**src/rtl/csa_pipe_pkg.sv**
```systemverilog
// ---------------------------------------------------------------------------
// csa_pipe_pkg
// Shared definitions for the pipelined carry-select adder (csa_pipe_adder).
//   calc_num_blk() : number of carry-select blocks (= pipeline stages)
//   geometry_ok()  : true when WIDTH is a non-zero multiple of BLK
//   stage_ctl_t    : per-stage registered carry and valid bundle
// ---------------------------------------------------------------------------
package csa_pipe_pkg;

  function automatic int calc_num_blk(input int width, input int blk);
    return width / blk;
  endfunction

  function automatic bit geometry_ok(input int width, input int blk);
    return (blk > 0) && (width >= blk) && ((width % blk) == 0);
  endfunction

  typedef struct packed {
    logic carry;  // carry out of the most recently resolved block
    logic valid;  // this stage holds a live operation
  } stage_ctl_t;

endpackage

```
**src/rtl/csa_pipe_adder_if.sv**
```systemverilog
// ---------------------------------------------------------------------------
// csa_pipe_adder_if
// Streaming handshake bundle for csa_pipe_adder.
//   flush              : synchronous clear of all in-flight operations
//   in_valid/in_ready  : operand handshake carrying a, b, cin
//   out_valid/out_ready: result handshake carrying sum, cout
// With CSA_PIPE_SUB_EN defined the bundle also carries sub (operand side)
// and ovf (result side, signed overflow).
// Modports: slave = adder view, master = producer/consumer view.
// ---------------------------------------------------------------------------
interface csa_pipe_adder_if #(
  parameter int WIDTH = 32
);
  logic             flush;
  logic             in_valid;
  logic             in_ready;
  logic [WIDTH-1:0] a;
  logic [WIDTH-1:0] b;
  logic             cin;
  logic             out_valid;
  logic             out_ready;
  logic [WIDTH-1:0] sum;
  logic             cout;
`ifdef CSA_PIPE_SUB_EN
  logic             sub;
  logic             ovf;

  modport slave (
    input  flush, in_valid, a, b, cin, sub, out_ready,
    output in_ready, out_valid, sum, cout, ovf
  );
  modport master (
    output flush, in_valid, a, b, cin, sub, out_ready,
    input  in_ready, out_valid, sum, cout, ovf
  );
`else
  modport slave (
    input  flush, in_valid, a, b, cin, out_ready,
    output in_ready, out_valid, sum, cout
  );
  modport master (
    output flush, in_valid, a, b, cin, out_ready,
    input  in_ready, out_valid, sum, cout
  );
`endif
endinterface

```
**src/rtl/csa_block.sv**
```systemverilog
// ---------------------------------------------------------------------------
// csa_block
// Combinational carry-select block of BLK bits. Both carry-in variants are
// computed up front so the late-arriving carry only drives a mux.
//   a, b      : operand slices
//   carry_in  : incoming carry (selects the precomputed variant)
//   sum       : BLK-bit result slice
//   carry_out : carry out of the slice
// ---------------------------------------------------------------------------
module csa_block #(
  parameter int BLK = 8
) (
  input  logic [BLK-1:0] a,
  input  logic [BLK-1:0] b,
  input  logic           carry_in,
  output logic [BLK-1:0] sum,
  output logic           carry_out
);
  logic [BLK:0] s0;
  logic [BLK:0] s1;

  assign s0 = {1'b0, a} + {1'b0, b};
  assign s1 = {1'b0, a} + {1'b0, b} + (BLK+1)'(1);

  assign {carry_out, sum} = carry_in ? s1 : s0;
endmodule

```
**src/rtl/csa_pipe_adder.sv**
```systemverilog
// ---------------------------------------------------------------------------
// csa_pipe_adder
// Pipelined carry-select adder: sum = a + b + cin (mod 2^WIDTH), one BLK-bit
// block resolved per stage, latency NUM_BLK cycles, one result per cycle.
// The whole pipe advances as one (adv = !out_valid || out_ready); bubbles
// are not collapsed.
//   clk, rst : rising-edge clock, asynchronous active-high reset
//   bus      : csa_pipe_adder_if.slave (flush, operand and result handshakes)
// Optional feature (macro CSA_PIPE_SUB_EN): bus.sub selects a - b, with cin
// acting as active-low borrow-in; bus.ovf flags signed overflow.
// ---------------------------------------------------------------------------
module csa_pipe_adder
  import csa_pipe_pkg::*;
#(
  parameter int WIDTH = 32,
  parameter int BLK   = 8
) (
  input logic            clk,
  input logic            rst,
  csa_pipe_adder_if.slave bus
);
  localparam int NUM_BLK = calc_num_blk(WIDTH, BLK);
  localparam int LAST    = NUM_BLK - 1;

  if (!geometry_ok(WIDTH, BLK)) begin : g_bad_geometry
    $error("csa_pipe_adder: WIDTH must be a non-zero multiple of BLK");
  end

  // Stage k register: a_q[k] holds completed sum bits below (k+1)*BLK and
  // still-unprocessed operand-a bits above; b_q[k] carries operand b along.
  logic [WIDTH-1:0] a_q   [NUM_BLK];
  logic [WIDTH-1:0] b_q   [NUM_BLK];
  stage_ctl_t       ctl_q [NUM_BLK];

  logic [WIDTH-1:0] a_in  [NUM_BLK];
  logic [WIDTH-1:0] b_in  [NUM_BLK];
  logic             c_in  [NUM_BLK];
  logic             v_in  [NUM_BLK];
  logic [WIDTH-1:0] a_nx  [NUM_BLK];
  logic [BLK-1:0]   s_w   [NUM_BLK];
  logic             co_w  [NUM_BLK];

  logic             adv;
  logic [WIDTH-1:0] b_first;
  logic             c_first;

  assign adv          = !ctl_q[LAST].valid || bus.out_ready;
  assign bus.in_ready = adv;

`ifdef CSA_PIPE_SUB_EN
  // Subtract as a + ~b + 1; cin is an active-low borrow-in, so cin=0 gives a-b.
  assign b_first = bus.sub ? ~bus.b : bus.b;
  assign c_first = bus.sub ? ~bus.cin : bus.cin;
`else
  assign b_first = bus.b;
  assign c_first = bus.cin;
`endif

  // Stage inputs: stage 0 straight from the bus, later stages from the
  // previous stage register.
  // NOTE: every output of an always_comb is assigned on every path (here
  // unconditionally up front) so no latch can be inferred.
  always_comb begin
    a_in[0] = bus.a;
    b_in[0] = b_first;
    c_in[0] = c_first;
    v_in[0] = bus.in_valid;
    for (int k = 1; k < NUM_BLK; k++) begin
      a_in[k] = a_q[k-1];
      b_in[k] = b_q[k-1];
      c_in[k] = ctl_q[k-1].carry;
      v_in[k] = ctl_q[k-1].valid;
    end
  end

  for (genvar g = 0; g < NUM_BLK; g++) begin : g_stage
    csa_block #(.BLK(BLK)) u_blk (
      .a         (a_in[g][g*BLK +: BLK]),
      .b         (b_in[g][g*BLK +: BLK]),
      .carry_in  (c_in[g]),
      .sum       (s_w[g]),
      .carry_out (co_w[g])
    );
  end

  // Next a-word per stage: the slice just resolved overwrites its operand bits.
  always_comb begin
    for (int k = 0; k < NUM_BLK; k++) begin
      a_nx[k]                = a_in[k];
      a_nx[k][k*BLK +: BLK]  = s_w[k];
    end
  end

`ifdef CSA_PIPE_SUB_EN
  logic ovf_nx;
  logic ovf_q;

  // Signed overflow: operands (b already conditioned) share a sign that the
  // final sum does not.
  assign ovf_nx = (a_in[LAST][WIDTH-1] == b_in[LAST][WIDTH-1]) &&
                  (s_w[LAST][BLK-1]   != a_in[LAST][WIDTH-1]);
  assign bus.ovf = ovf_q;

  always_ff @(posedge clk or posedge rst) begin
    if (rst) begin
      ovf_q <= 1'b0;
    end else if (adv) begin
      ovf_q <= ovf_nx;
    end
  end
`endif

  // NOTE: the datapath registers are reset too, not just the valid bits,
  // because sum/cout must read 0 straight out of reset.
  // NOTE: sequential state uses non-blocking assignments so every stage
  // samples the pre-edge value of its predecessor.
  always_ff @(posedge clk or posedge rst) begin
    if (rst) begin
      for (int k = 0; k < NUM_BLK; k++) begin
        a_q[k]   <= '0;
        b_q[k]   <= '0;
        ctl_q[k] <= '0;
      end
    end else begin
      for (int k = 0; k < NUM_BLK; k++) begin
        if (adv) begin
          a_q[k]         <= a_nx[k];
          b_q[k]         <= b_in[k];
          ctl_q[k].carry <= co_w[k];
          ctl_q[k].valid <= v_in[k];
        end
        // flush wins over adv; data may keep stale values behind valid=0.
        if (bus.flush) begin
          ctl_q[k].valid <= 1'b0;
        end
      end
    end
  end

  assign bus.out_valid = ctl_q[LAST].valid;
  assign bus.sum       = a_q[LAST];
  assign bus.cout      = ctl_q[LAST].carry;

endmodule

```
**src/flat_wrapper.sv**
```systemverilog
// flat-port wrapper written by rule: the top's interface ports become plain ports
module csa_pipe_adder_flat import csa_pipe_pkg::*;
#(
  parameter int WIDTH = 32,
  parameter int BLK   = 8
)
  (clk, rst, bus_flush, bus_in_valid, bus_a, bus_b, bus_cin, bus_out_ready, bus_in_ready, bus_out_valid, bus_sum, bus_cout);
  csa_pipe_adder_if #(.WIDTH(WIDTH)) bus_i ();
  input logic clk;
  input logic rst;
  input wire logic [$bits(bus_i.flush)-1:0] bus_flush;
  input wire logic [$bits(bus_i.in_valid)-1:0] bus_in_valid;
  input wire logic [$bits(bus_i.a)-1:0] bus_a;
  input wire logic [$bits(bus_i.b)-1:0] bus_b;
  input wire logic [$bits(bus_i.cin)-1:0] bus_cin;
  input wire logic [$bits(bus_i.out_ready)-1:0] bus_out_ready;
  output wire logic [$bits(bus_i.in_ready)-1:0] bus_in_ready;
  output wire logic [$bits(bus_i.out_valid)-1:0] bus_out_valid;
  output wire logic [$bits(bus_i.sum)-1:0] bus_sum;
  output wire logic [$bits(bus_i.cout)-1:0] bus_cout;
  assign bus_i.flush = bus_flush;
  assign bus_i.in_valid = bus_in_valid;
  assign bus_i.a = bus_a;
  assign bus_i.b = bus_b;
  assign bus_i.cin = bus_cin;
  assign bus_i.out_ready = bus_out_ready;
  assign bus_in_ready = bus_i.in_ready;
  assign bus_out_valid = bus_i.out_valid;
  assign bus_sum = bus_i.sum;
  assign bus_cout = bus_i.cout;
  csa_pipe_adder #(.WIDTH(WIDTH), .BLK(BLK)) u_core (.clk(clk), .rst(rst), .bus(bus_i));
endmodule
```
**config.mk**
```make
export PLATFORM = ihp-sg13g2
export DESIGN_NAME = csa_pipe_adder_flat
export DESIGN_NICKNAME = d
export VERILOG_FILES = /design/src/rtl/csa_pipe_pkg.sv /design/src/rtl/csa_pipe_adder_if.sv /design/src/rtl/csa_block.sv /design/src/rtl/csa_pipe_adder.sv /design/src/flat_wrapper.sv
export SDC_FILE = /design/constraint.sdc
export NUM_CORES = 1
export LEC_CHECK = 0
export ABC_AREA = 0
export BUFFER_PORTS_ARGS = -buffer_cell sg13g2_buf_2
export CAP_MARGIN = 30
export CORE_UTILIZATION = 25
export CTS_CLUSTER_DIAMETER = 40
export DETAILED_ROUTE_END_ITERATION = 10
export GPL_ROUTABILITY_DRIVEN = 0
export SLEW_MARGIN = 20
export SYNTH_ARGS = -nofsm -noshare
export SYNTH_HDL_FRONTEND = slang
export SYNTH_SLANG_ARGS = --single-unit
```
**constraint.sdc**
```tcl
create_clock -name clk -period 4.5 [get_ports clk]
set_input_delay 0.225 -clock clk [delete_from_list [all_inputs] [get_ports clk]]
set_output_delay 0.225 -clock clk [all_outputs]
set_load 0.02 [all_outputs]
```
==> qor.yml, run 1 <==
status: "finished with violations"
violations: "fanout limit"
rsz0062_at_grt: "no"
antenna_found_initial: 0
wl_metal3_um: 12500
grt_usage_pct: 4.43
synth_seq_cells: 184
cts_resized: 0
floorplan.tapcells: 0
required_ps: 4750
syn_area_per_cell_um2: 20.8
antenna_cells: 0
cts_buffer_depth: 3
syn_inst: 767
cp_common_cell: "buf_1"
rr_endpoint: "u_core.a_in[92]$_DFFE_PP0P_"
nFillCells: 4079
endpoint: "u_core.a_in[92]$_DFFE_PP0P_"
fin_crit_ps: 2030
hold_viol: 0
initial_utilization_pct: 25.3
gr-total-overflow: 0
insertion_delay_ps: 370
whs_ps: 36.2
ys_warn_count: 1
ant_nets: 0
drcViolationCount: 0
synth_flop_cell: "dfrbpq_1"
syn-num-nets: 837
drt_iter0_markers: 262
ioPinCount: 105
vias: 5805
leakagePower_nw: 2900
area_growth_pct: 16.2
critPathKind: "reg -> reg"
cts_tree: "built"
cp_slowest_stage_delay_ps: 400
r2r_start: "u_core.bus.out_valid$_DFFE_PP0P_"
syn_area_um2: 15900
cts-root-buf: "buf_8"
setup_total_negative_slack_ps: 0
layout_common_cells: "dfrbpq_1, mux2_1, buf_2"
ff2ff_path_depth: 8
postCtsSetupBuffers: 0
cp.arrival_ps: 2280
powerDensity_nw_per_um2: 249
rows: 66
cap_viol_max_count: 0
grt_pass1_vias: 6334
cts-buffers-inserted: 49
worst_pin_slew_ps: 472
die-area_um2: 82500
grt_max_degree: 17
ctsHoldBuffers: 1
die_x_um: 287
end_kind: "flip-flop"
highest_layer: "Metal4"
drv_fanout: 1
yosysSeqAreaShare_pct: 56.6
io_buffer_count: 104
maxSlewHeadroom_pct: 81.2
cts.sinks: 184
finalSetupViolations: 0
grt_pass1_wl_um: 42600
wirelength_um: 27500
layout.nets: 1012
synth_cell_types: 31
critPathMaxFanout: 8
holdCritPathClass: "in -> reg"
h-tree-depth: 5
wl_metal4_um: 297
hpwl_um: 21200
startpoint: "u_core.bus.out_valid$_DFFE_PP0P_"
path_cells: "nor2b_1, inv_1, buf_1, buf_1, buf_1, buf_1, buf_1, mux2_1"
wire_per_inst_um: 29.1
period_share_pct: 45.2
crit_path_top_delay_cell: "nor2b_1"
wirelength_metal2_um: 14700
maxSlewViolCount: 0
final_layout_size_suffix_gt1_share_pct: 16.6
ir_drop_uv: 2420
clk_pin_slew_ps: 30
setup.reg_to_reg.worst_slack_ps: 2470
first_pass_iters: 4
mostFrequentLayoutCell: "dfrbpq_1"
core_um2: 62900
fmax_mhz: 491
skew_ps: 5.49
cp-start-kind: "flip-flop"
viasPerCell: 6.12
die_y_um: 287
layout make-up:
cell class / instances / area, um2 / share of cell area (%)
sequential: 184 / 9010 / 48.7
timing repair buffer: 175 / 1490 / 8.03
clock inverter: 8 / 43.5 / 0.235
clock buffer: 49 / 1500 / 8.13
multi-input combinational: 511 / 6340 / 34.3
inverter: 21 / 114 / 0.618
worst max-delay path, delay by kind of cell, from the launching register on:
family	cells	cell delay, ps
mux	1	170
flops	1	180
buf+inv	6	1180
simple gates	1	400
routing by layer:
metal	global-route usage, %	vias to the layer above
Metal5	0	-
Metal4	0	0
Metal3	7.53	51
Metal2	10.5	2604
Metal1	-	3150
how the worst min path moves through the flow:
stage / start / to / slack, ps / cells past startpoint
after global placement: u_core.a_in[47]$_DFFE_PP0P_ / u_core.a_in[47]$_DFFE_PP0P_ / 270 / 2
after floorplan: u_core.a_in[47]$_DFFE_PP0P_ / u_core.a_in[47]$_DFFE_PP0P_ / 260 / 2
final: bus_in_valid / u_core.ctl_q[6]$_DFFE_PP0P_ / 40 / 3
after global routing: bus_a[27] / u_core.a_in[91]$_DFFE_PP0P_ / 3 / 2
after CTS: bus_b[15] / u_core.b_in[79]$_DFFE_PP0P_ / 3 / 3
after detailed placement: u_core.a_in[47]$_DFFE_PP0P_ / u_core.a_in[47]$_DFFE_PP0P_ / 280 / 2
sequential cells by signal, indices dropped and copies added, names as in the netlist:
signal                count
u_core.a_in              96
u_core.b_in              48
u_core.bus.sum           32
u_core.c_in               3
u_core.ctl_q              3
u_core.bus.cout           1
u_core.bus.out_valid      1
synthesized netlist by cell type, types with 5 or more instances:
cell type,n,area share [%]
xnor2_1,41,3.7
or2_1,10,0.57
nand2_1,49,2.2
buf_1,44,2.0
dfrbpq_1,184,57
nor3_1,17,0.97
nand3b_1,7,0.56
a21o_1,14,1.1
a221oi_1,10,0.91
o21ai_1,52,3.0
mux2_1,141,16
nand2b_1,6,0.34
a22oi_1,10,0.68
inv_1,21,0.72
and2_1,10,0.57
nand3_1,14,0.80
xor2_1,29,2.6
and3_1,5,0.40
a21oi_1,43,2.5
nor2_1,39,1.8
kinds of logic (layout without fill, tap and decap cells):
group	after synthesis	after routing	synth area share (%)
AO/OA/AOI/OAI	131	131	8.31
multiplexers	141	141	16.1
XOR/XNOR	70	70	6.38
buffers and inverters	72	253	3.53
AND/OR/NAND/NOR	169	169	9.06
flip-flops	184	184	56.6
per-stage QoR:
step / power [mW] / setup WS, ps / std cells / utilization, % / area, um2
after floorplan: 2.90 / 944 / 767 / - / 15900
after global routing: 4.78 / 2210 / 948 / 29.4 / 18500
after detailed placement: 3.05 / 2370 / 888 / 26.9 / 16900
after global placement: 3.04 / 2420 / 888 / 26.9 / 16900
after CTS: 4.65 / 2430 / 946 / 29.4 / 18500
final: 4.60 / 2470 / 948 / 29.4 / 18500
report_power, final:
| part | internal, mW | switching [mW] |
|---|---|---|
| Sequential | 2.47 | 0.0965 |
| Clock | 1.06 | 0.517 |
| Combinational | 0.231 | 0.227 |
| Total | 3.76 | 0.840 |
Power figures use the tool's default switching activity.
==> run 2: changes to the inputs <==
- clock period: 4.5 -> 1.9 ns (I/O delays scaled with it)
==> qor.yml, run 2 (synthesis gave the netlist of run 1 again) <==
status: "finished with violations"
violations: "fanout limit"
critPathMaxFanout: 6
cp.arrival_ps: 1980
wl_metal4_um: 172
cts_tree: "built"
initial_utilization_pct: 25.3
antenna_cells: 0
rows: 66
maxSlewHeadroom_pct: 86.8
wirelength_um: 28600
final_core_util_pct: 31.0
startpoint: "u_core.a_in[72]$_DFFE_PP0P_"
setup.reg_to_reg.worst_slack_ps: 180
die_y_um: 287
layout.cells.non_filler: 1013
layout.nets: 1077
drt_iter0_markers: 255
cap_viol_max_count: 0
grt_pass1_wl_um: 43800
end_kind: "flip-flop"
finalSetupViolations: 0
powerDensity_nw_per_um2: 565
fin_crit_ps: 1720
final_area_um2: 19500
wire_per_inst_um: 28.2
first_pass_iters: 4
grt_pass1_vias: 6402
ir_drop_uv: 4890
worst_pin_slew_ps: 331
critPathKind: "reg -> reg"
cp_slowest_stage_delay_ps: 320
largest_reg_flops: 96
path_cells: "a21oi_2, o21ai_1, xor2_1, nand2_2, a221oi_1, a21oi_2, a221oi_1, mux2_1"
die_x_um: 287
viasPerCell: 5.91
crit_cells: 8
required_ps: 2150
wl_metal3_um: 12500
cts_buffer_depth: 3
setup_total_negative_slack_ps: 0
drcViolationCount: 0
cts-root-buf: "buf_8"
placed_cells: 903
nFillCells: 4050
fmax_mhz: 581
rr_endpoint: "u_core.c_in[1]$_DFFE_PP0P_"
mostFrequentLayoutCell: "dfrbpq_1"
r2r_start: "u_core.a_in[72]$_DFFE_PP0P_"
hold_viol: 0
ant_nets: 0
holdCritPathClass: "in -> reg"
cts.sinks: 184
h-tree-depth: 5
leakagePower_nw: 2850
cts_resized: 0
maxSlewViolCount: 0
floorplan.tapcells: 0
place_area_um2: 17100
final_layout_size_suffix_gt1_share_pct: 16.9
wirelength_metal2_um: 15900
hpwl_um: 21500
skew_ps: 9.44
cp-start-kind: "flip-flop"
grt_usage_pct: 4.61
endpoint: "u_core.c_in[1]$_DFFE_PP0P_"
grt_max_degree: 17
antenna_found_initial: 0
ioPinCount: 105
fin_ws_ps: 178
insertion_delay_ps: 380
vias: 5984
die-area_um2: 82500
ff2ff_path_depth: 8
gr-total-overflow: 0
rsz0062_at_grt: "no"
drv_fanout: 1
layout_common_cells: "dfrbpq_1, mux2_1, buf_2"
core_um2: 62900
dp_slack_ps: 191
cp_top_family: "compound AO/OA/AOI/OAI gates"
area_growth_pct: 22.3
crit_path_top_delay_cell: "a221oi_1"
cts-buffers-inserted: 49
path_buf_inv: 0
io_buffer_count: 104
clk_pin_slew_ps: 30
period_share_pct: 90.6
[run 2: changes by cell type in the layout (fill, tap and decap cells not counted)]
cell,before,now
dlygate4sd3_1,3,53
inv_2,0,1
buf_2,104,114
buf_4,0,3
inv_1,29,28
buf_1,68,70
[run 2: metal layers]
layer,vias to the layer above,track usage [%],share of wire (%)
Metal4,0,0.0623,0.60
Metal2,2677,11.4,56
Metal1,3284,-,-
Metal3,23,7.39,44
Metal5,-,0,0
[run 2: cell type report]
type                    count  area, um2  share of cell area, %
inverters                  21        116                  0.596
clock inverters             8       43.5                  0.224
repair buffers            240       2450                   12.6
clock buffers              49       1500                   7.73
multi-input cells         511       6340                   32.6
flip-flops and latches    184       9010                   46.3
[run 2: how the worst min path moves through the flow]
stage	cells after the start	slack, ps	to	startpoint
detailed placement	2	240	u_core.ctl_q[2]$_DFFE_PP0P_	bus_flush
global route	4	30	u_core.a_in[64]$_DFFE_PP0P_	bus_b[0]
floorplan	1	150	u_core.bus.out_valid$_DFFE_PP0P_	bus_flush
CTS	4	20	u_core.c_in[2]$_DFFE_PP0P_	bus_a[7]
global placement	2	230	u_core.ctl_q[2]$_DFFE_PP0P_	bus_flush
finish	4	50	u_core.a_in[65]$_DFFE_PP0P_	bus_a[0]
[run 2: stage by stage]
stage,hold slack (ps),power [mW]
after floorplan,148,6.83
after global placement,234,7.20
after detailed placement,238,7.23
after CTS,24.5,11.1
after global routing,27.9,11.4
final,49.2,11.0
[run 2: report_power, final]
part	switching [mW]	internal, mW
Sequential	0.236	5.85
Combinational	0.538	0.607
Clock	1.26	2.51
Total	2.03	8.97
[run 2: what timing repair did]
item | CTS | global route
hold buffers | 53 | 0
setup buffers | 0 | 0
setup endpoints to repair | 0 | 0
endpoints found under the hold margin | 54 | 0
[run 2: worst min-delay path, delay by kind of cell]
family,cells,cell delay (ps)
buf+inv,1,80
xor+xnor,1,80
compound gates,2,130
==> run 3: changes to the inputs <==
- MAX_ROUTING_LAYER: unset -> Metal4
==> qor.yml, run 3 (synthesis gave the netlist of run 1 again) <==
die_y_um: 287
gr-usage-metal2_pct: 11.4
first_pass_iters: 4
period_share_pct: 90.4
mostFrequentLayoutCell: "dfrbpq_1"
fin_ws_ps: 183
cts-root-buf: "buf_8"
setup_total_negative_slack_ps: 0
status: "finished with violations"
startpoint: "u_core.a_in[72]$_DFFE_PP0P_"
h-tree-depth: 5
ioPinCount: 105
wire_per_inst_um: 28.2
final_core_util_pct: 31.0
wirelength_metal2_um: 16000
maxSlewViolCount: 0
cts_resized: 0
endpoint: "u_core.c_in[1]$_DFFE_PP0P_"
largest_reg_flops: 96
violations: "fanout limit"
cp-start-kind: "flip-flop"
viasPerCell: 5.92
finalSetupViolations: 0
fin_crit_ps: 1720
core_um2: 62900
io_buffer_count: 104
wl_metal3_um: 12400
leakagePower_nw: 2850
rr_endpoint: "u_core.c_in[1]$_DFFE_PP0P_"
critPathMaxFanout: 6
floorplan.tapcells: 0
rows: 66
grt_usage_pct: 6.38
cap_viol_max_count: 0
ant_nets: 0
hold_start: "bus_a[0]"
holdCritPathClass: "in -> reg"
cts.sinks: 184
fmax_mhz: 582
place_area_um2: 17100
final_area_um2: 19500
grt_pass1_wl_um: 43900
vias: 5999
area_growth_pct: 22.3
r2r_start: "u_core.a_in[72]$_DFFE_PP0P_"
wirelength_um: 28600
use_metal3_pct: 7.38
cp.arrival_ps: 1970
layout.nets: 1077
powerDensity_nw_per_um2: 566
clk_pin_slew_ps: 30
critPathKind: "reg -> reg"
grt_busiest_layer: "Metal2"
worst_pin_slew_ps: 330
maxSlewHeadroom_pct: 86.8
hpwl_um: 21500
final_layout_size_suffix_gt1_share_pct: 16.9
gr-usage-metal4_pct: 0.0623
rsz0062_at_grt: "no"
required_ps: 2160
end_kind: "flip-flop"
hold_viol: 0
dp_slack_ps: 191
ir_drop_uv: 4880
cts-buffers-inserted: 49
insertion_delay_ps: 380
drcViolationCount: 0
wl_metal4_um: 217
initial_utilization_pct: 25.3
grt_pass1_vias: 6439
die-area_um2: 82500
grt_max_degree: 17
ff2ff_path_depth: 8
setup.reg_to_reg.worst_slack_ps: 180
antenna_found_initial: 0
cts_buffer_depth: 3
cts_tree: "built"
nFillCells: 4050
skew_ps: 8.79
die_x_um: 287
drt_iter0_markers: 255
layout_common_cells: "dfrbpq_1, mux2_1, buf_2"
antenna_cells: 0
gr-total-overflow: 0
drv_fanout: 1
-- run 3: how the worst min path moves through the flow --
| stage | depth (start not counted) | end |
|---|---|---|
| 3_5_place_dp | 2 | u_core.ctl_q[2]$_DFFE_PP0P_ |
| 4_1_cts | 4 | u_core.c_in[2]$_DFFE_PP0P_ |
| 5_1_grt | 4 | u_core.a_in[64]$_DFFE_PP0P_ |
| 6_report | 4 | u_core.a_in[64]$_DFFE_PP0P_ |
| 2_1_floorplan | 1 | u_core.bus.out_valid$_DFFE_PP0P_ |
| 3_3_place_gp | 2 | u_core.ctl_q[2]$_DFFE_PP0P_ |
-- run 3: power by group --
group,switching [mW],total [mW],internal (mW)
sequential,0.235,6.09,5.85
combinational,0.539,1.15,0.607
clock,1.26,3.78,2.51
-- run 3: cell type report --
cell class / instances / area, um2 / area share [%]
Sequential cell: 184 / 9010 / 46.3
Clock buffer: 49 / 1500 / 7.73
Clock inverter: 8 / 43.5 / 0.224
Timing Repair Buffer: 240 / 2450 / 12.6
Multi-Input combinational cell: 511 / 6340 / 32.6
Inverter: 21 / 116 / 0.596
-- run 3: stage by stage --
stage / hold WS, ps / power, mW / std cells
2_1_floorplan: 148 / 6.83 / 767
3_3_place_gp: 234 / 7.20 / 903
3_5_place_dp: 238 / 7.23 / 903
4_1_cts: 24.5 / 11.1 / 1013
5_1_grt: 27.3 / 11.4 / 1013
6_report: 52.1 / 11.0 / 1013
-- run 3: layer usage --
metal / vias up / part of all wire (%)
Metal1: 3281 / -
Metal2: 2681 / 56
Metal3: 37 / 43
Metal4: 0 / 0.76
Metal5: - / 0
-- run 3: repair_timing --
| item | 4_1_cts | 5_1_grt |
|---|---|---|
| setup buffers | 0 | 0 |
| endpoints found under the hold margin | 54 | 0 |
| hold buffers | 53 | 0 |
-- run 3: critical path, stage by stage (launching register included) --
cell and delay, ps:
dfrbpq_1 240, a21oi_2 90, o21ai_1 190, xor2_1 240, nand2_2 70, a221oi_1 320
a21oi_2 140, a221oi_1 170, mux2_1 120
